===== config.mk =====
export PLATFORM = asap7
export DESIGN_NAME = uart_rx_buffer
export DESIGN_NICKNAME = d
export VERILOG_FILES = /design/src/rtl/uart_rx_buffer.sv
export SDC_FILE = /design/constraint.sdc
export NUM_CORES = 1
export LEC_CHECK = 0
export ABC_AREA = 1
export BUFFER_PORTS_ARGS = -buffer_cell BUFx2_ASAP7_75t_R
export CAP_MARGIN = 20
export CORE_AREA = 1 1 12.2 20.8
export CORNER = BC
export DETAILED_ROUTE_END_ITERATION = 6
export DIE_AREA = 0 0 13.2 21.8
export PLACE_DENSITY = 0.86
export SETUP_SLACK_MARGIN = 40.0
export SLEW_MARGIN = 5
export SYNTH_ARGS = -nofsm -noshare
export SYNTH_HDL_FRONTEND = slang
export SYNTH_SLANG_ARGS = --single-unit

===== constraint.sdc =====
# times in ps, capacitances in fF
create_clock -name clk -period 420 [get_ports clk]
set_input_delay 105 -clock clk [delete_from_list [all_inputs] [get_ports clk]]
set_output_delay 105 -clock clk [all_outputs]
set_load 1 [all_outputs]

===== src/rtl/uart_rx_buffer.sv =====
// -----------------------------------------------------------------------------
// uart_rx_buffer
//   8N1 UART receiver feeding a first-word-fall-through circular FIFO.
//   The serial input is double-flopped, framed by a four-state FSM that
//   samples mid-bit, and complete bytes are pushed into the FIFO on the
//   stop-bit sample.
//
// Parameters
//   CLOCK_FREQ   clock frequency in Hz
//   BIT_RATE     serial bit rate in bit/s
//   BUFFER_SIZE  FIFO depth in bytes (power of two, >= 2)
//
// Ports
//   clk          rising-edge clock
//   reset        synchronous active-high reset
//   rx           asynchronous serial line, idles high
//   rd_en        consumer pop request (ignored while empty)
//   rd_data      FIFO head byte, 8'h00 while empty
//   empty/full   FIFO occupancy flags
//   count        number of bytes held
//   frame_error  one-cycle pulse when a stop bit samples low
//   overrun      one-cycle pulse when a byte is dropped on a full FIFO
// -----------------------------------------------------------------------------
module uart_rx_buffer #(
    parameter int CLOCK_FREQ  = 50000000,
    parameter int BIT_RATE    = 115200,
    parameter int BUFFER_SIZE = 16
) (
    input  logic                         clk,
    input  logic                         reset,
    input  logic                         rx,
    input  logic                         rd_en,
    output logic [7:0]                   rd_data,
    output logic                         empty,
    output logic                         full,
    output logic [$clog2(BUFFER_SIZE):0] count,
    output logic                         frame_error,
    output logic                         overrun
);

    localparam int CLKS_PER_BIT = CLOCK_FREQ / BIT_RATE;
    localparam int HALF         = CLKS_PER_BIT / 2;
    localparam int AW           = $clog2(BUFFER_SIZE);
    localparam int TW           = $clog2(CLKS_PER_BIT + 1);

    localparam logic [TW-1:0] BIT_END  = TW'(CLKS_PER_BIT - 1);
    localparam logic [TW-1:0] HALF_END = TW'(HALF - 1);
    localparam logic [AW:0]   DEPTH    = (AW + 1)'(BUFFER_SIZE);

    typedef enum logic [1:0] {
        IDLE  = 2'd0,
        START = 2'd1,
        DATA  = 2'd2,
        STOP  = 2'd3
    } state_t;

    logic          rx_meta_q;
    logic          rx_sync_q;

    state_t        state_q;
    logic [TW-1:0] timer_q;
    logic [2:0]    bit_idx_q;
    logic [7:0]    shift_q;
    logic          err_wait_q;   // bad stop bit seen, waiting for line to go idle
    logic          frame_error_q;

    logic [7:0]    mem_q [BUFFER_SIZE];
    logic [AW-1:0] wr_ptr_q;
    logic [AW-1:0] rd_ptr_q;
    logic [AW:0]   count_q;
    logic [AW:0]   count_d;
    logic          overrun_q;

    logic          bit_done;
    logic          push_req;
    logic          push_ok;
    logic          pop;

    // Two-flop synchronizer; resets to the idle line level so a reset never
    // looks like a start edge.
    always_ff @(posedge clk) begin
        if (reset) begin
            rx_meta_q <= 1'b1;
            rx_sync_q <= 1'b1;
        end else begin
            rx_meta_q <= rx;
            rx_sync_q <= rx_meta_q;
        end
    end

    assign bit_done = (timer_q == BIT_END);

    // Push is decided in the same cycle the good stop bit is sampled.
    assign push_req = (state_q == STOP) && !err_wait_q && bit_done && rx_sync_q;

    always_ff @(posedge clk) begin
        if (reset) begin
            state_q       <= IDLE;
            timer_q       <= '0;
            bit_idx_q     <= '0;
            shift_q       <= '0;
            err_wait_q    <= 1'b0;
            frame_error_q <= 1'b0;
        end else begin
            frame_error_q <= 1'b0;
            case (state_q)
                IDLE: begin
                    timer_q    <= '0;
                    bit_idx_q  <= '0;
                    err_wait_q <= 1'b0;
                    if (!rx_sync_q) begin
                        state_q <= START;
                    end
                end
                START: begin
                    // Re-check the line at the middle of the start bit.
                    if (timer_q == HALF_END) begin
                        timer_q <= '0;
                        state_q <= rx_sync_q ? IDLE : DATA;
                    end else begin
                        timer_q <= timer_q + 1'b1;
                    end
                end
                DATA: begin
                    if (bit_done) begin
                        timer_q   <= '0;
                        shift_q   <= {rx_sync_q, shift_q[7:1]};
                        bit_idx_q <= bit_idx_q + 3'd1;
                        if (bit_idx_q == 3'd7) begin
                            state_q <= STOP;
                        end
                    end else begin
                        timer_q <= timer_q + 1'b1;
                    end
                end
                STOP: begin
                    if (err_wait_q) begin
                        if (rx_sync_q) begin
                            err_wait_q <= 1'b0;
                            state_q    <= IDLE;
                        end
                    end else if (bit_done) begin
                        timer_q <= '0;
                        if (rx_sync_q) begin
                            state_q <= IDLE;
                        end else begin
                            frame_error_q <= 1'b1;
                            err_wait_q    <= 1'b1;
                        end
                    end else begin
                        timer_q <= timer_q + 1'b1;
                    end
                end
                default: state_q <= IDLE;
            endcase
        end
    end

    // A pop on a full FIFO frees the slot the simultaneous push needs.
    assign pop     = rd_en && (count_q != '0);
    assign push_ok = push_req && ((count_q != DEPTH) || pop);

    always_comb begin
        count_d = count_q;
        case ({push_ok, pop})
            2'b10:   count_d = count_q + 1'b1;
            2'b01:   count_d = count_q - 1'b1;
            default: count_d = count_q;
        endcase
    end

    always_ff @(posedge clk) begin
        if (push_ok) begin
            mem_q[wr_ptr_q] <= shift_q;
        end
    end

    always_ff @(posedge clk) begin
        if (reset) begin
            wr_ptr_q  <= '0;
            rd_ptr_q  <= '0;
            count_q   <= '0;
            overrun_q <= 1'b0;
        end else begin
            overrun_q <= push_req && !push_ok;
            if (push_ok) begin
                wr_ptr_q <= wr_ptr_q + 1'b1;
            end
            if (pop) begin
                rd_ptr_q <= rd_ptr_q + 1'b1;
            end
            count_q <= count_d;
        end
    end

    assign empty       = (count_q == '0);
    assign full        = (count_q == DEPTH);
    assign count       = count_q;
    assign rd_data     = empty ? 8'h00 : mem_q[rd_ptr_q];
    assign frame_error = frame_error_q;
    assign overrun     = overrun_q;

endmodule


===== asap7_excerpts/config.mk =====
# From asap7/config.mk (excerpt)
# A value set with ?= is a default, which the design's own settings replace.
export DONT_USE_CELLS          = *x1p*_ASAP7* *xp*_ASAP7*
export DONT_USE_CELLS          += SDF* ICG*
export IO_PLACER_H             ?= M4
export IO_PLACER_V             ?= M5
export MIN_ROUTING_LAYER       ?= M2
export MIN_CLK_ROUTING_LAYER   ?= M4
export MAX_ROUTING_LAYER       ?= M7

===== asap7_excerpts/tech.lef =====
# From asap7/lef/asap7_tech_1x_201209.lef (excerpt)
LAYER M1
  TYPE ROUTING ;
  DIRECTION VERTICAL ;
  PITCH 0.036 ;
  WIDTH 0.018 ;
END M1
LAYER M2
  TYPE ROUTING ;
  DIRECTION HORIZONTAL ;
  WIDTH 0.018 ;
  PITCH 0.045 0.036 ;
END M2
LAYER M3
  TYPE ROUTING ;
  DIRECTION VERTICAL ;
  PITCH 0.036 ;
  WIDTH 0.018 ;
END M3
LAYER M4
  TYPE ROUTING ;
  DIRECTION HORIZONTAL ;
  PITCH 0.048 ;
  WIDTH 0.024 ;
END M4
LAYER M5
  TYPE ROUTING ;
  DIRECTION VERTICAL ;
  PITCH 0.048 ;
  WIDTH 0.024 ;
END M5
LAYER M6
  TYPE ROUTING ;
  DIRECTION HORIZONTAL ;
  PITCH 0.064 ;
  WIDTH 0.032 ;
END M6
LAYER M7
  TYPE ROUTING ;
  DIRECTION VERTICAL ;
  PITCH 0.064 ;
  WIDTH 0.032 ;
  TYPE ROUTING ;
  DIRECTION VERTICAL ;
END M7
# From asap7/lef/asap7sc7p5t_28_R_1x_220121a.lef (excerpt)
SITE asap7sc7p5t
  CLASS CORE ;
  SIZE 0.054 BY 0.270 ;
END asap7sc7p5t

===== asap7_excerpts/setRC.tcl =====
# From asap7/setRC.tcl (excerpt)
# Resistance in kohm and capacitance in fF, per um of wire. Final timing uses extracted values instead.
set_layer_rc -layer M2 -resistance 4.62311E-02 -capacitance 1.84542E-01
set_layer_rc -layer M3 -resistance 3.63251E-02 -capacitance 1.53955E-01
set_layer_rc -layer M4 -resistance 2.03083E-02 -capacitance 1.89434E-01
set_layer_rc -layer M5 -resistance 1.93005E-02 -capacitance 1.71593E-01
set_layer_rc -layer M6 -resistance 1.18619E-02 -capacitance 1.76146E-01
set_layer_rc -layer M7 -resistance 1.25311E-02 -capacitance 1.47030E-01
set_wire_rc -signal -resistance 3.23151E-02 -capacitance 1.73323E-01
set_wire_rc -clock -resistance 5.13971E-02 -capacitance 1.44549E-01

===== asap7_excerpts/cells.lib =====
/* An excerpt, not the whole library; the values are those that the flow read. It holds, for a
   selection of cell families, the type with the most instances after synthesis of the first run.
   Some cells of the worst setup path after layout of the first run are included. Some of that
   path's arcs have their delay table, with only the index points near the path's slews and loads.
   Units and nominal conditions, the same in each file, are given once. Everything else is left out.
   */
/* asap7/lib/NLDM/asap7sc7p5t_AO_RVT_FF_nldm_211120.lib.gz */
library (asap7sc7p5t_AO_RVT_FF_nldm_211120) {
  delay_model : table_lookup;
  capacitive_load_unit (1,ff);
  leakage_power_unit : "1pW";
  time_unit : "1ps";
  voltage_unit : "1V";
  input_threshold_pct_fall : 50;
  input_threshold_pct_rise : 50;
  nom_temperature : 0;
  nom_voltage : 0.77;
  output_threshold_pct_fall : 50;
  output_threshold_pct_rise : 50;
  slew_lower_threshold_pct_fall : 10;
  slew_lower_threshold_pct_rise : 10;
  slew_upper_threshold_pct_fall : 90;
  slew_upper_threshold_pct_rise : 90;
  operating_conditions (PVT_0P77V_0C) {
    process : 1;
    temperature : 0;
    voltage : 0.77;
  }
  lu_table_template (delay_template_7x7_x1) {
    variable_1 : input_net_transition;
    variable_2 : total_output_net_capacitance;
  }
  cell (AOI21x1_ASAP7_75t_R) {
    area : 0.11664;
    pin (Y) {
      direction : output;
      function : "(!A1 * !B) + (!A2 * !B)";
      max_capacitance : 23.04;
      timing () {
        related_pin : "A1";
        timing_sense : negative_unate;
        timing_type : combinational;
        cell_fall (delay_template_7x7_x1) {
          index_1 ("20, 40");
          index_2 ("0.36, 0.72, 1.44, 2.88");
          values ( \
            "8.44254, 9.59539, 11.6772, 15.1407", \
            "10.4824, 11.9973, 14.7353, 19.315" \
          );
        }
      }
    }
    pin (A1) {
      direction : input;
      capacitance : 1.23979;
      rise_capacitance : 1.22328;
      fall_capacitance : 1.23979;
    }
    pin (A2) {
      direction : input;
      capacitance : 1.08977;
      rise_capacitance : 1.08884;
      fall_capacitance : 1.08977;
    }
    pin (B) {
      direction : input;
      capacitance : 1.24162;
      rise_capacitance : 1.24162;
      fall_capacitance : 1.23913;
    }
  }
}
/* asap7/lib/NLDM/asap7sc7p5t_INVBUF_RVT_FF_nldm_220122.lib.gz */
library (asap7sc7p5t_INVBUF_RVT_FF_nldm_211120) {
  lu_table_template (delay_template_7x7_x1) {
    variable_1 : input_net_transition;
    variable_2 : total_output_net_capacitance;
  }
  cell (BUFx16f_ASAP7_75t_R) {
    area : 0.32076;
    pin (Y) {
      direction : output;
      function : "A";
      max_capacitance : 737.28;
      timing () {
        related_pin : "A";
        timing_sense : positive_unate;
        timing_type : combinational;
        cell_fall (delay_template_7x7_x1) {
          index_1 ("5, 10");
          index_2 ("11.52, 23.04, 46.08");
          values ( \
            "15.4053, 17.999, 22.4771", \
            "17.0879, 19.6877, 24.1562" \
          );
        }
      }
    }
    pin (A) {
      direction : input;
      capacitance : 2.5975;
      rise_capacitance : 2.59713;
      fall_capacitance : 2.5975;
    }
  }
  cell (BUFx2_ASAP7_75t_R) {
    area : 0.0729;
    pin (Y) {
      direction : output;
      function : "A";
      max_capacitance : 92.16;
      timing () {
        related_pin : "A";
        timing_sense : positive_unate;
        timing_type : combinational;
        cell_fall (delay_template_7x7_x1) {
          index_1 ("5, 10, 20");
          index_2 ("1.44, 2.88, 5.76");
          values ( \
            "13.3951, 15.6055, 19.421", \
            "15.033, 17.2451, 21.0313", \
            "18.1586, 20.3794, 24.1683" \
          );
        }
      }
    }
    pin (A) {
      direction : input;
      capacitance : 0.577042;
      rise_capacitance : 0.577042;
      fall_capacitance : 0.576706;
    }
  }
  cell (BUFx6f_ASAP7_75t_R) {
    area : 0.1458;
    pin (Y) {
      direction : output;
      function : "A";
      max_capacitance : 184.32;
      timing () {
        related_pin : "A";
        timing_sense : positive_unate;
        timing_type : combinational;
        cell_fall (delay_template_7x7_x1) {
          index_1 ("20, 40");
          index_2 ("2.88, 5.76, 11.52");
          values ( \
            "16.4406, 18.0847, 20.795", \
            "20.8547, 22.59, 25.426" \
          );
        }
      }
    }
    pin (A) {
      direction : input;
      capacitance : 1.33316;
      rise_capacitance : 1.33316;
      fall_capacitance : 1.32962;
    }
  }
  cell (INVx1_ASAP7_75t_R) {
    area : 0.04374;
    leakage_power () {
      value : 32.6162;
    }
    pin (Y) {
      direction : output;
      function : "!A";
      max_capacitance : 46.08;
    }
    pin (A) {
      direction : input;
      capacitance : 0.683716;
      rise_capacitance : 0.683678;
      fall_capacitance : 0.683716;
    }
  }
}
/* asap7/lib/NLDM/asap7sc7p5t_OA_RVT_FF_nldm_211120.lib.gz */
library (asap7sc7p5t_OA_RVT_FF_nldm_211120) {
  lu_table_template (delay_template_7x7_x1) {
    variable_1 : input_net_transition;
    variable_2 : total_output_net_capacitance;
  }
  cell (OAI21x1_ASAP7_75t_R) {
    area : 0.11664;
    leakage_power () {
      value : 91.5746;
    }
    pin (Y) {
      direction : output;
      function : "(!A1 * !A2) + (!B)";
      max_capacitance : 46.08;
      timing () {
        related_pin : "A2";
        timing_sense : negative_unate;
        timing_type : combinational;
        cell_rise (delay_template_7x7_x1) {
          index_1 ("5, 10, 20");
          index_2 ("1.44, 2.88");
          values ( \
            "9.5004, 13.1941", \
            "10.7015, 14.4116", \
            "12.7978, 16.8088" \
          );
        }
      }
    }
    pin (A1) {
      direction : input;
      capacitance : 1.23921;
      rise_capacitance : 1.23921;
      fall_capacitance : 1.22492;
    }
    pin (A2) {
      direction : input;
      capacitance : 1.07892;
      rise_capacitance : 1.07761;
      fall_capacitance : 1.07892;
    }
    pin (B) {
      direction : input;
      capacitance : 1.37889;
      rise_capacitance : 1.37827;
      fall_capacitance : 1.37889;
    }
  }
}
/* asap7/lib/NLDM/asap7sc7p5t_SIMPLE_RVT_FF_nldm_211120.lib.gz */
library (asap7sc7p5t_SIMPLE_RVT_FF_nldm_250407) {
  lu_table_template (delay_template_7x7) {
    variable_1 : input_net_transition;
    variable_2 : total_output_net_capacitance;
  }
  cell (AND3x1_ASAP7_75t_R) {
    area : 0.08748;
    pin (Y) {
      direction : output;
      function : "(A * B * C)";
      max_capacitance : 46.08;
      timing () {
        related_pin : "A";
        timing_sense : positive_unate;
        timing_type : combinational;
        cell_fall (delay_template_7x7) {
          index_1 ("5, 10");
          index_2 ("0.72, 1.44");
          values ( \
            "10.2643, 12.181", \
            "11.8677, 13.7837" \
          );
        }
      }
    }
    pin (A) {
      direction : input;
      capacitance : 0.653322;
      rise_capacitance : 0.652422;
      fall_capacitance : 0.653322;
    }
    pin (B) {
      direction : input;
      capacitance : 0.612447;
      rise_capacitance : 0.612447;
      fall_capacitance : 0.601276;
    }
    pin (C) {
      direction : input;
      capacitance : 0.645417;
      rise_capacitance : 0.645417;
      fall_capacitance : 0.633478;
    }
  }
}
/* asap7/lib/NLDM/asap7sc7p5t_SEQ_RVT_FF_nldm_220123.lib */
library (asap7sc7p5t_SEQ_RVT_FF_nldm_220123) {
  lu_table_template (delay_template_7x7) {
    variable_1 : input_net_transition;
    variable_2 : total_output_net_capacitance;
  }
  cell (DFFHQNx1_ASAP7_75t_R) {
    area : 0.2916;
    leakage_power () {
      value : 150.698;
    }
    pin (QN) {
      direction : output;
      function : "IQN";
      max_capacitance : 46.08;
    }
    pin (CLK) {
      direction : input;
      capacitance : 0.52201;
      rise_capacitance : 0.517449;
      fall_capacitance : 0.52201;
    }
    pin (D) {
      direction : input;
      capacitance : 0.62135;
      rise_capacitance : 0.62135;
      fall_capacitance : 0.619256;
    }
    ff (IQN,IQNN) {
      clocked_on : "CLK";
      next_state : "!D";
    }
  }
  cell (DFFHQNx2_ASAP7_75t_R) {
    area : 0.30618;
    pin (QN) {
      direction : output;
      function : "IQN";
      max_capacitance : 92.16;
      timing () {
        related_pin : "CLK";
        timing_sense : non_unate;
        timing_type : rising_edge;
        cell_fall (delay_template_7x7) {
          index_1 ("10, 20");
          index_2 ("1.44, 2.88, 5.76");
          values ( \
            "41.4538, 45.5373, 52.0612", \
            "44.188, 48.2708, 54.794" \
          );
        }
      }
    }
    pin (CLK) {
      direction : input;
      capacitance : 0.521959;
      rise_capacitance : 0.517415;
      fall_capacitance : 0.521959;
    }
    pin (D) {
      direction : input;
      capacitance : 0.621553;
      rise_capacitance : 0.621553;
      fall_capacitance : 0.619432;
    }
    ff (IQN,IQNN) {
      clocked_on : "CLK";
      next_state : "!D";
    }
  }
}

Word-level counts from Yosys, hierarchy flattened
Memories as Yosys holds them, arrays and structs flattened. A register that Yosys moved wholly into a read port is not among the register bits.
Index checks and enable logic that the tools add are counted.
W data, S select, Z words.
{"block": "classes", "add_sub_neg": 6, "mul": 0, "div": 0, "n_lt_le_gt_ge": 0, "eq_ne": 16, "shift": 0, "muxes": 25, "n_bitwise": 1, "n_reduce_logical": 19}
{"operator": "$pmux W9 S4", "n": 1}
{"operator": "$mux W9", "n": 3}
{"operator": "$mux W2", "n": 8}
{"operator": "$ne A2 B2 Y1 const B", "n": 5}
{"operator": "$pmux W5 S2", "n": 1}
{"operator": "$add A9 B1 Y9 const B", "n": 1}
{"operator": "$eq A9 B8 Y1 const B", "n": 1}
{"operator": "$eq A9 B9 Y1 const B", "n": 1}
{"operator": "$add A4 B1 Y4 const B", "n": 2}
{"operator": "$mux W4", "n": 2}
{"operator": "$mux W8", "n": 1}
{"operator": "$pmux W2 S4", "n": 1}
{"operator": "$eq A2 B2 Y1 const B", "n": 3}
{"operator": "$logic_and A1 B1 Y1", "n": 6}
{"operator": "$pmux W3 S2", "n": 1}
{"operator": "$reduce_bool A2 Y1", "n": 3}
{"operator": "$add A5 B1 Y5 const B", "n": 1}
{"operator": "$eq A5 B5 Y1 const B", "n": 1}
{"operator": "$logic_not A5 Y1", "n": 1}
{"operator": "$mux W1", "n": 5}
{"operator": "$ne A5 B5 Y1 const B", "n": 1}
{"operator": "$reduce_and A5 Y1", "n": 1}
{"operator": "$reduce_bool A5 Y1", "n": 1}
{"operator": "$sub A5 B1 Y5 const B", "n": 1}
{"operator": "12 further kinds", "n": 15}
{"block": "totals", "regBits": 40, "latch_bits": 0, "ram_bits": 128, "romBits": 0, "inputBits": 4, "mem_count": 1}
{"memory": "mem_q", "words": 16, "word_bits": 8, "read_ports": 1, "rd_clocked_by_memory_dff": 1, "write_ports": 1, "line": "67", "source": "logic [7:0] mem_q [BUFFER_SIZE];"}

Logic depth before layout (Yosys ltp)
Gate-level depths: netlist of the first run.
{"block": "depth", "depth_word": 7, "mapped_depth": 15, "mapped_depth_nobuf": 15}

Worst setup path after synthesis of the first run
OpenSTA, ideal clock, no wires.
{"block": "synth_path", "path_type": "input to register", "startpoint": "input port rd_en", "endpoint": "register count_q[3] (netlist: count[3])", "arrival_time_ps": 306.7, "required_ps": 404.6, "path_slack_ps": 97.9, "cell_stages": 13, "cell_sequence": "INVx1 -> AO21x1 -> INVx1 -> NAND2x1 -> INVx1 -> FAx1 -> INVx1 -> FAx1 -> INVx1 -> AOI21x1 -> AOI21x1 -> AND2x2 -> NOR2x1"}
{"block": "synth_between", "elab_chain_cells": 5, "elab_cells_between_ends": 7}
{"element": "start, declared", "line": "32", "source": "input logic rd_en,"}
{"element": "$logic_and A1 B1 Y1 (*)", "line": "160", "source": "assign pop = rd_en && (count_q != '0);"}
{"element": "$logic_or A1 B1 Y1", "line": "161", "source": "assign push_ok = push_req && ((count_q != DEPTH) || pop);"}
{"element": "$logic_and A1 B1 Y1", "line": "161"}
{"element": "$eq A2 B1 Y1 / $eq A2 B2 Y1 (equally long branches)", "line": "165", "source": "case ({push_ok, pop})"}
{"element": "$pmux W5 S2 / $reduce_bool A2 Y1 (equally long branches)"}
{"element": "end signal, assigned", "line": "192", "source": "count_q <= count_d;"}
{"element": "end, declared", "line": "70", "source": "logic [AW:0] count_q;"}
Mark *: on every way between the ends. The rest lies on a longest branch, timed or not.
A chain may end at the register's enable or synchronous reset.

Cells and area after synthesis of the first run, for the excerpt's cell types
{"cell_type": "OAI21x1", "n": 234, "total_area_um2": 27.294}
{"cell_type": "INVx1", "n": 173, "total_area_um2": 7.567}
{"cell_type": "DFFHQNx1", "n": 172, "total_area_um2": 50.155}
{"cell_type": "BUFx2", "n": 69, "total_area_um2": 5.030}
{"cell_type": "AOI21x1", "n": 24, "total_area_um2": 2.799}
{"cell_type": "AND3x1", "n": 21, "total_area_um2": 1.837}
{"cell_type": "BUFx6f", "n": 6, "total_area_um2": 0.875}
{"cell_type": "other types (25)", "n": 400, "total_area_um2": 42.092}
{"cell_type": "all cells", "n": 1099, "total_area_um2": 137.650}

Worst setup path after layout of the first run, arc by arc
Loads are pin plus wire capacitance. Wire resistance can move a delay away from a plain table lookup.
{"block": "layout_path_start", "path_type": "register to output", "launch_clk_at_ps": 63.4}
{"cell_type": "DFFHQNx2", "arc": "CLK to QN", "edge_in_out": "rise to fall", "input_wire_delay_ps": 0.0, "in_slew_ps": 12.3, "load_fF": 5.37, "arc_delay_ps": 51.6, "t_out_ps": 115.1}
{"cell_type": "BUFx6f", "arc": "A to Y", "edge_in_out": "fall to fall", "input_wire_delay_ps": 0.2, "in_slew_ps": 28.4, "load_fF": 5.12, "arc_delay_ps": 19.4, "t_out_ps": 134.7}
{"cell_type": "BUFx16f", "arc": "A to Y", "edge_in_out": "fall to fall", "input_wire_delay_ps": 0.3, "in_slew_ps": 8.8, "load_fF": 30.00, "arc_delay_ps": 15.4, "t_out_ps": 150.4}
{"cell_type": "AO21x1", "arc": "A1 to Y", "edge_in_out": "fall to fall", "input_wire_delay_ps": 19.9, "in_slew_ps": 64.1, "load_fF": 0.71, "arc_delay_ps": 26.4, "t_out_ps": 196.7}
{"cell_type": "AO21x1", "arc": "B to Y", "edge_in_out": "fall to fall", "input_wire_delay_ps": 0.1, "in_slew_ps": 8.4, "load_fF": 1.08, "arc_delay_ps": 16.8, "t_out_ps": 213.6}
{"cell_type": "AND3x1", "arc": "A to Y", "edge_in_out": "fall to fall", "input_wire_delay_ps": 0.1, "in_slew_ps": 9.4, "load_fF": 1.21, "arc_delay_ps": 12.9, "t_out_ps": 226.6}
{"cell_type": "OAI21x1", "arc": "A2 to Y", "edge_in_out": "fall to rise", "input_wire_delay_ps": 0.1, "in_slew_ps": 9.1, "load_fF": 2.30, "arc_delay_ps": 12.5, "t_out_ps": 239.2}
{"cell_type": "AOI21x1", "arc": "A1 to Y", "edge_in_out": "rise to fall", "input_wire_delay_ps": 0.6, "in_slew_ps": 31.3, "load_fF": 1.03, "arc_delay_ps": 12.0, "t_out_ps": 251.9}
{"cell_type": "BUFx2", "arc": "A to Y", "edge_in_out": "fall to fall", "input_wire_delay_ps": 0.1, "in_slew_ps": 17.4, "load_fF": 1.20, "arc_delay_ps": 16.9, "t_out_ps": 268.9}
{"block": "layout_capture", "arrival_time_ps": 269.0, "required_ps": 315.0, "path_slack_ps": 46.0}

==> flow_summary.json, run 1 <==
{
  "reg2reg_from": "state_q[0]",
  "maxSlewHeadroom": 0.5635,
  "synthesis.nets": 1105,
  "gp_routability_congestion": 0.5490,
  "fin_skew_ps": 4.547,
  "m4WireLength_um": 221,
  "hpwl_um": 1789,
  "yosys-top-cells-area": "DFFHQNx1, OAI21x1, NAND2x1",
  "routed-via-count": 9050,
  "fin_crit_sh": 0.8906,
  "core_area_um2": 219.3,
  "start_kind": "flip-flop",
  "final_antenna_net_count": 0,
  "clk_path_buf_depth": 2,
  "path_buf_inv": 3,
  "antennaDiodeCount": 0,
  "grt.overflow.total": 0,
  "cpMostUsedCell": "AO21x1",
  "post-route-drc-count": 0,
  "clkTransAtPathRegs_ps": 14,
  "fin_area_um2": 145.9,
  "postSynthCellCount": 1099,
  "postRouteWirelength_um": 2683,
  "r2r.worst_path.cells": 9,
  "ys_seq_area_frac": 0.3644,
  "leakage_nw": 97.38,
  "crit_fanout": 32,
  "drive_gt1_frac": 0.1577,
  "final_hold_viol_count": 0,
  "regToRegSetupSlack_ps": 121,
  "synth_compound_area_frac": 0.3131,
  "crit_end": "rd_data[5]",
  "clock_sinks": 172,
  "die_w_um": 13.20,
  "synth_comb_area_leader": "compound AO/OA/AOI/OAI gates",
  "tns_ps": 0,
  "rsz0062_at_grt": "false",
  "pre_cts_slack_ps": 70.48,
  "syn_area_per_cell_um2": 0.1253,
  "outcome": "finished clean",
  "crit_required_ps": 315,
  "cp_top_family": "compound AO/OA/AOI/OAI gates",
  "path_cells": "BUFx6f -> BUFx16f -> AO21x1 -> AO21x1 -> AND3x1 -> OAI21x1 -> AOI21x1 -> BUFx2",
  "root_buffer": "BUFx4",
  "area_growth_pct": 6.016,
  "rows": 73,
  "drt_first_pass_iters": 4,
  "routed_via_density": 7.281,
  "synth_adder_area_share": 0.002966,
  "max_freq_mhz": 2673,
  "synth_top_cell_by_area": "DFFHQNx1",
  "die-area_um2": 287.8,
  "reg2reg_to": "mem_q[6][6]",
  "clk_latency_ps": 65,
  "tightest_slew_ps": 139.7,
  "synth_top_cells_by_count": "OAI21x1, INVx1, DFFHQNx1, NAND2x1, BUFx2",
  "synth.top_cell.area_share": 0.3644,
  "cts_made_buffers": 17,
  "crit_slowest_cell": "DFFHQNx2",
  "hold_buffers": 0,
  "syn-cell-area_um2": 137.7,
  "yosysUniqueCellTypes": 32,
  "gr-usage-all-layers": 0.1157,
  "yosysMostFrequentCell": "OAI21x1",
  "die_h_um": 21.80,
  "hp-class": "flip-flop to flip-flop",
  "h-tree-depth": 4,
  "io_buffer_count": 20,
  "powerDensity_nw_per_um2": 8478,
  "grt_pass1_vias": 8510,
  "crit_type": "flip-flop to primary output",
  "crit_arrival_ps": 269,
  "async_reset_ff_frac": 0,
  "cts_tree": "built",
  "synth_ff_type": "DFFHQNx1",
  "setup_viol": 0,
  "place_area_um2": 139.6,
  "dr.first_iter.drc_count": 122,
  "vdd_drop_max_uv": 5499,
  "grt_max_degree": 65,
  "ys_warn_count": 1,
  "crit_path_max_incr_delay_ps": 52,
  "critical_path_cell_count": 8,
  "nets": 1090,
  "wl_per_cell_um": 2.158,
  "yosys.area_share.simple": 0.2121,
  "end_kind": "primary output",
  "m2Wirelength_um": 851,
  "synth_xor_area_frac": 0.006991,
  "initial_utilization": 0.6278,
  "period_needed_ps": 374.0,
  "layout_setup_ws_ps": 45.95,
  "cap_violations": 0,
  "ys_ff_latch": 172,
  "dr_wl_m3_um": 1578,
  "grt_pass1_wl_um": 4229,
  "num_io_pins": 21,
  "drv_slew": 0
}
-- state kept, by name, summed over array words and instances, names as in the netlist, named ones only --
signal and count:
mem_q 128, timer_q 9, shift_q 8, count 5, rd_ptr_q 4, wr_ptr_q 4
bit_idx_q 3, state_q 2, err_wait_q 1, frame_error 1, overrun 1, rx_meta_q 1
rx_sync_q 1
-- metrics by stage --
stage                     hold slack (ps)  total power [mW]  instances  utilization
final                               31.86             1.237       1243       0.6656
after global placement              30.97            0.6684       1209       0.6365
after CTS                           31.93             1.239       1241       0.6625
after detailed placement            31.49            0.6687       1209       0.6365
after global routing                33.21             1.258       1243       0.6656
after floorplan                     30.38            0.6683       1099            -
-- power breakdown --
| part | internal, mW | total (mW) | switching, mW | leakage, nW |
|---|---|---|---|---|
| clock | 0.346 | 0.589 | 0.242 | 5.21 |
| combinational | 0.00909 | 0.0243 | 0.0152 | 64.1 |
| sequential | 0.620 | 0.624 | 0.00403 | 28.0 |
-- worst min-delay path by stage --
| stage | from | to | slack, ps | cells past startpoint |
|---|---|---|---|---|
| final | rx_meta_q | rx_sync_q | 32 | 1 |
| after global routing | rx_meta_q | rx_sync_q | 33 | 1 |
| after CTS | rx_meta_q | rx_sync_q | 32 | 1 |
| after detailed placement | rx_meta_q | rx_sync_q | 31 | 1 |
| after global placement | rx_meta_q | rx_sync_q | 31 | 1 |
| after floorplan | rx_meta_q | rx_sync_q | 30 | 1 |
-- what timing repair did --
action | CTS | global route
setup buffers | 0 | 1
pin swaps | 0 | 1
gates resized for setup | 5 | 10
hold endpoints to repair | 0 | 0
cloned | 0 | 1
setup endpoints to repair | 8 | 8
-- metal layers --
| metal | up-vias | share of wire | track usage |
|---|---|---|---|
| M7 | - | 0 | 0 |
| M6 | 0 | 0 | 0 |
| M5 | 0 | 0.012 | 0.02262 |
| M4 | 31 | 0.082 | 0.02313 |
| M3 | 455 | 0.59 | 0.2761 |
| M2 | 5034 | 0.32 | 0.2318 |
| M1 | 3530 | - | - |
-- cells by family (layout without fill, tap and decap cells) --
group                      after synthesis  in the layout
DFF                                    172            172
xor gates and xnor gates                 6              6
AOI/OAI and AO/OA                      383            383
and+or+nand+nor                        282            282
adders and majority gates                2              2
buffers and inverters                  254            252
-- layout by cell type, fill, tap and decap left out, drive strengths merged --
| master | n |
|---|---|
| AND4 | 3 |
| AND3 | 21 |
| BUF | 66 |
| AO21 | 60 |
| OR4 | 1 |
| NAND3 | 44 |
| AND2 | 26 |
| OAI22 | 8 |
| DFFHQN | 172 |
| FA | 2 |
| NAND2 | 132 |
| OAI21 | 234 |
| NOR3 | 1 |
| AOI211 | 1 |
| NOR2 | 50 |
| OR2 | 2 |
| INV | 186 |
| XOR2 | 6 |
| OA211 | 9 |
| OA21 | 30 |
| AOI221 | 1 |
| AO221 | 8 |
| OR3 | 2 |
| AOI21 | 24 |
| AO32 | 8 |
-- worst register-to-register path: cells and delay by family (launching register included) --
family / cells / stage delay (ps)
buffers and inverters: 2 / 48
and+or+nand+nor: 6 / 169
AOI/OAI and AO/OA: 1 / 14
DFF: 1 / 63
-- layout make-up --
type / count / area (µm²)
repair buffers: 41 / 4.082
fillers: 1108 / 73.32
multi-input cells: 673 / 73.77
clock buffers: 25 / 5.088
clock inverters: 7 / 0.5395
flip-flops and latches: 172 / 50.17
well taps: 146 / 4.257
inverters: 179 / 8.019
Note: power is estimated with default switching activity, not from simulation.
==> run 2: changes to the inputs <==
CTS_BUF_LIST = BUFx16f_ASAP7_75t_R   (was not set)
==> run 2 against run 1 <==
Effect of this change:
- wire length shrank 0.75%
- sequential power about the same
- flip-flop and latch count stayed put
- register-to-register slack barely moved
- total power is 8.9% higher
- count of clock-buffer cells in the layout decreased by 6
- worst hold slack hardly changed
- clock skew rose by 3.6 ps
==> flow_summary.json, run 2 (same netlist as run 1, synthesis figures left out) <==
{
  "num_io_pins": 21,
  "tns_ps": 0,
  "period_needed_ps": 380.5,
  "max_freq_mhz": 2628,
  "powerDensity_nw_per_um2": 9198,
  "p_sw_uw": 291.9,
  "start_kind": "flip-flop",
  "multiInputGateArea_um2": 73.66,
  "rsz0062_at_grt": "false",
  "crit_type": "flip-flop to primary output",
  "crit_required_ps": 315,
  "pre_cts_slack_ps": 70.48,
  "hold_buffers": 0,
  "internal_power_mw": 1.056,
  "place_area_um2": 139.6,
  "area_growth_pct": 6.461,
  "pwr-share-seq": 0.465,
  "final_common_cell": "OAI21x1",
  "cts_made_buffers": 17,
  "leakage_nw": 97.33,
  "die_w_um": 13.20,
  "clk_path_buf_depth": 2,
  "routed_via_density": 7.197,
  "grt_pass1_wl_um": 4242,
  "drive_gt1_frac": 0.1534,
  "grt_max_degree": 65,
  "final_antenna_net_count": 0,
  "grt_pass1_vias": 8554,
  "gr-usage-all-layers": 0.1160,
  "grt.overflow.total": 0,
  "cts_tree": "built",
  "dr.first_iter.drc_count": 94,
  "drt_first_pass_iters": 4,
  "crit_fanout": 64,
  "fin_area_um2": 146.5,
  "wl_per_cell_um": 2.146,
  "setup_viol": 0,
  "root_buffer": "BUFx16f",
  "final_hold_viol_count": 0,
  "routed-via-count": 8932,
  "clkTransAtPathRegs_ps": 11,
  "crit_arrival_ps": 275,
  "gp_routability_congestion": 0.5490,
  "clock_sinks": 172,
  "outcome": "finished clean",
  "final-seq-area_um2": 50.17,
  "nets": 1088,
  "tightest_slew_ps": 163.1,
  "h-tree-depth": 4,
  "drv_slew": 0,
  "die-area_um2": 287.8,
  "die_h_um": 21.80,
  "rows": 73,
  "power_frac_comb": 0.018,
  "initial_utilization": 0.6278,
  "largest-register": "mem_q",
  "end_kind": "primary output",
  "hp-class": "flip-flop to flip-flop",
  "fin_crit_sh": 0.9059,
  "post-route-drc-count": 0,
  "clk_latency_ps": 51,
  "hpwl_um": 1789,
  "fin_skew_ps": 8.112,
  "io_buffer_count": 20,
  "antennaDiodeCount": 0,
  "maxSlewHeadroom": 0.4903,
  "layout_setup_ws_ps": 39.51,
  "swShare": 0.2165,
  "layout_common_cells": "OAI21x1, INVx1, DFFHQNx1",
  "n_fill_cell": 1103,
  "cap_violations": 0,
  "largest_reg_flops": 128,
  "postRouteWirelength_um": 2663,
  "vdd_drop_max_uv": 6953,
  "reg.largest.list": "mem_q: 128 flops, timer_q: 9 flops, shift_q: 8 flops",
  "pwr-share-clk": 0.517,
  "core_area_um2": 219.3
}
[run 2: power by group through the flow]
stage               Combinational (mW)  Sequential [mW]  Clock (mW)
floorplan                       0.0264            0.642           0
global route                    0.0255            0.626       0.717
finish                          0.0243            0.627       0.697
detailed placement              0.0242            0.645           0
CTS                             0.0243            0.627       0.698
global placement                0.0240            0.644           0
[run 2: area by class of cell]
| type | instances | share of cell area |
|---|---|---|
| Timing Repair Buffer | 39 | 0.02428 |
| Clock inverter | 13 | 0.005870 |
| Inverter | 179 | 0.05422 |
| Multi-Input combinational cell | 673 | 0.5026 |
| Sequential cell | 172 | 0.3424 |
| Tap cell | 146 | 0.02905 |
| Clock buffer | 19 | 0.04159 |
[run 2: routing by layer]
| layer | up-vias | wire [µm] | GRT usage |
|---|---|---|---|
| M6 | 0 | 0 | 0 |
| M1 | 3526 | - | - |
| M7 | - | 0 | 0 |
| M3 | 433 | 1576 | 0.2797 |
| M5 | 0 | 30 | 0.02304 |
| M2 | 4950 | 842 | 0.2296 |
| M4 | 23 | 214 | 0.02148 |
[run 2: critical path, cell delays in order, from the launching register on]
cell      delay (ps)
DFFHQNx2          45
BUFx4f            33
AO21x1            33
AO21x1            17
AND3x1            13
OAI21x1           12
AOI21x1           12
BUFx2             17
[run 2: worst paths after layout]
kind | cells after the start | end | from | slack (ps)
hold / removal | 1 | rx_sync_q | rx_meta_q | 32
setup / recovery | 7 | rd_data[5] | flip-flop | 40
hold reg to reg | 1 | rx_sync_q | rx_meta_q | 32
setup reg to reg | 9 | mem_q[6][6] | state_q[0] | 120
[run 2: what timing repair did]
action | 4_1_cts | 5_1_grt
setup buffers | 0 | 0
gates resized for setup | 1 | 1
endpoints found under the hold margin | 0 | 0
pin swaps | 0 | 0
endpoints found under the setup margin | 1 | 4
[run 2: per-stage QoR]
step	hold slack, ps	cells	util	total power, mW
after global placement	30.97	1209	0.6365	0.6684
after floorplan	30.38	1099	-	0.6683
after detailed placement	31.49	1209	0.6365	0.6687
after global routing	33.18	1241	0.6684	1.369
after CTS	31.88	1241	0.6683	1.349
final	31.89	1241	0.6684	1.348
==> run 3: changes to the inputs <==
--- a/config.mk
+++ b/config.mk
@@ -9,10 +9,10 @@
 export BUFFER_PORTS_ARGS = -buffer_cell BUFx2_ASAP7_75t_R
 export CAP_MARGIN = 20
-export CORE_AREA = 1 1 12.2 20.8
+export CORE_AREA = 1 1 12.9 21.9
 export CORNER = BC
 export CTS_BUF_LIST = BUFx16f_ASAP7_75t_R
 export DETAILED_ROUTE_END_ITERATION = 6
-export DIE_AREA = 0 0 13.2 21.8
-export PLACE_DENSITY = 0.86
+export DIE_AREA = 0 0 13.9 22.9
+export PLACE_DENSITY = 0.82
 export SETUP_SLACK_MARGIN = 40.0
 export SLEW_MARGIN = 5
==> constraint.sdc (replaced) <==
# times in ps, capacitances in fF
create_clock -name clk -period 330 [get_ports clk]
set_input_delay 66 -clock clk [delete_from_list [all_inputs] [get_ports clk]]
set_output_delay 66 -clock clk [all_outputs]
set_load 1 [all_outputs]
==> run 3 against run 2 <==
Effect of this change:
- critical path depth increased by 1
- clock power increased by 27%
- utilization decreased by 5.7 points
- critical endpoint is now rd_data[0]
- largest power group unchanged
==> flow_summary.json, run 3 (same netlist as run 1, synthesis figures left out) <==
{
  "outcome": "finished clean",
  "grt_pass1_vias": 8535,
  "crit_required_ps": 264,
  "setup_viol": 0,
  "layout_common_cells": "OAI21x1, INVx1, DFFHQNx1",
  "largest_reg_flops": 128,
  "grt.overflow.total": 0,
  "maxSlewHeadroom": 0.6322,
  "reg.largest.list": "mem_q: 128 flops, timer_q: 9 flops, shift_q: 8 flops",
  "fin_crit_sh": 0.9032,
  "vdd_drop_max_uv": 4912,
  "routed_via_density": 7.252,
  "h-tree-depth": 4,
  "powerDensity_nw_per_um2": 11420,
  "final_common_cell": "OAI21x1",
  "cts_tree": "built",
  "largest-register": "mem_q",
  "final_antenna_net_count": 0,
  "hp-class": "input port to flip-flop",
  "area_growth_pct": 9.194,
  "antennaDiodeCount": 0,
  "hpwl_um": 1826,
  "m4WireLength_um": 232,
  "crit_fanout": 12,
  "post-route-drc-count": 0,
  "clock_sinks": 172,
  "root_buffer": "BUFx16f",
  "cap_violations": 0,
  "clkTransAtPathRegs_ps": 11,
  "drt_first_pass_iters": 4,
  "grt_pass1_wl_um": 4261,
  "tightest_slew_ps": 117.7,
  "num_io_pins": 21,
  "m2Wirelength_um": 845,
  "core_area_um2": 245.9,
  "die_h_um": 22.90,
  "final_core_util": 0.6113,
  "io_buffer_count": 20,
  "power_mw": 1.717,
  "die_w_um": 13.90,
  "clk_latency_ps": 49,
  "crit_arrival_ps": 232,
  "cts_made_buffers": 17,
  "gp_routability_congestion": 0.5612,
  "drv_slew": 0,
  "wl_per_cell_um": 2.144,
  "path_cells": "INVx4 -> BUFx12f -> OA21x2 -> AO32x1 -> AOI21x1 -> NAND2x1 -> AOI21x1 -> BUFx2",
  "crit_path_max_incr_delay_ps": 51,
  "end_kind": "primary output",
  "rows": 77,
  "start_kind": "flip-flop",
  "crit_slowest_cell": "DFFHQNx2",
  "rsz0062_at_grt": "true",
  "clk_path_buf_depth": 2,
  "dr_wl_m3_um": 1610,
  "postRouteWirelength_um": 2736,
  "nets": 1115,
  "cpMostUsedCell": "AOI21x1",
  "grt_max_degree": 54,
  "leakage_nw": 103.7,
  "max_freq_mhz": 3355,
  "gr-usage-all-layers": 0.1060,
  "crit_type": "flip-flop to primary output",
  "dr.first_iter.drc_count": 135,
  "initial_utilization": 0.5599,
  "drive_gt1_frac": 0.1783,
  "tns_ps": 0,
  "die-area_um2": 318.3,
  "period_needed_ps": 298.0,
  "final_hold_viol_count": 0,
  "fin_skew_ps": 5.666,
  "routed-via-count": 9254
}
run 3: cell types whose count changed in the layout (fill, tap and decap cells not counted), moves of 2 or more:
cell,change
BUFx12f,+5
INVx3,-2
BUFx3,+23
INVx2,+5
INVx1,-4
BUFx6f,-4
run 3: final timing paths:
kind / slack [ps] / start / depth (start not counted) / to
max reg2reg: 60 / timer_q[3] / 14 / count[3]
min reg2reg: 31 / rx_meta_q / 1 / rx_sync_q
max: 32 / flip-flop / 8 / rd_data[0]
min: 31 / rx / 2 / rx_meta_q
run 3: layout make-up:
cell class	instances	area, µm²
clock buffer	19	6.094
clock inverter	13	0.8748
tap	154	4.491
sequential	172	50.18
multi-input combinational	673	73.72
timing repair buffer	66	6.940
inverter	179	8.004
fill	1203	95.56
run 3: layer usage:
layer | vias to the layer above | global-route usage | part of all wire
M1 | 3580 | - | -
M2 | 5147 | 0.2092 | 0.31
M3 | 495 | 0.2516 | 0.59
M4 | 32 | 0.02069 | 0.085
M5 | 0 | 0.02594 | 0.018
M6 | 0 | 0 | 0
M7 | - | 0 | 0
run 3: power by group:
part	switching [mW]	internal [mW]
sequential	0.00258	0.792
combinational	0.0221	0.0129
clock	0.347	0.540
total	0.372	1.34
run 3: through the flow:
step                hold slack (ps)  setup slack, ps  cell area [µm²]  instances
floorplan                     30.38            46.89            137.7       1099
detailed placement            31.34            20.35            141.0       1233
finish                        31.20            31.95            150.3       1276
global placement              30.71            24.34            141.0       1233
CTS                           28.54            32.52            148.5       1265
global route                  28.22            25.92            150.3       1276
run 3: timing repair:
action                                  CTS  global route
endpoints found under the setup margin    8             9
pin swaps                                 0             4
hold buffers                              0             0
resized for setup                        12            16
gates cloned                              0             5
setup buffers                             0             6
run 3: worst max-delay path: cells and delay by family, from the launching register on:
| kind | cells | cell delay (ps) |
|---|---|---|
| buf+inv | 3 | 51 |
| flops | 1 | 51 |
| simple gates | 1 | 12 |
| compound gates | 4 | 63 |
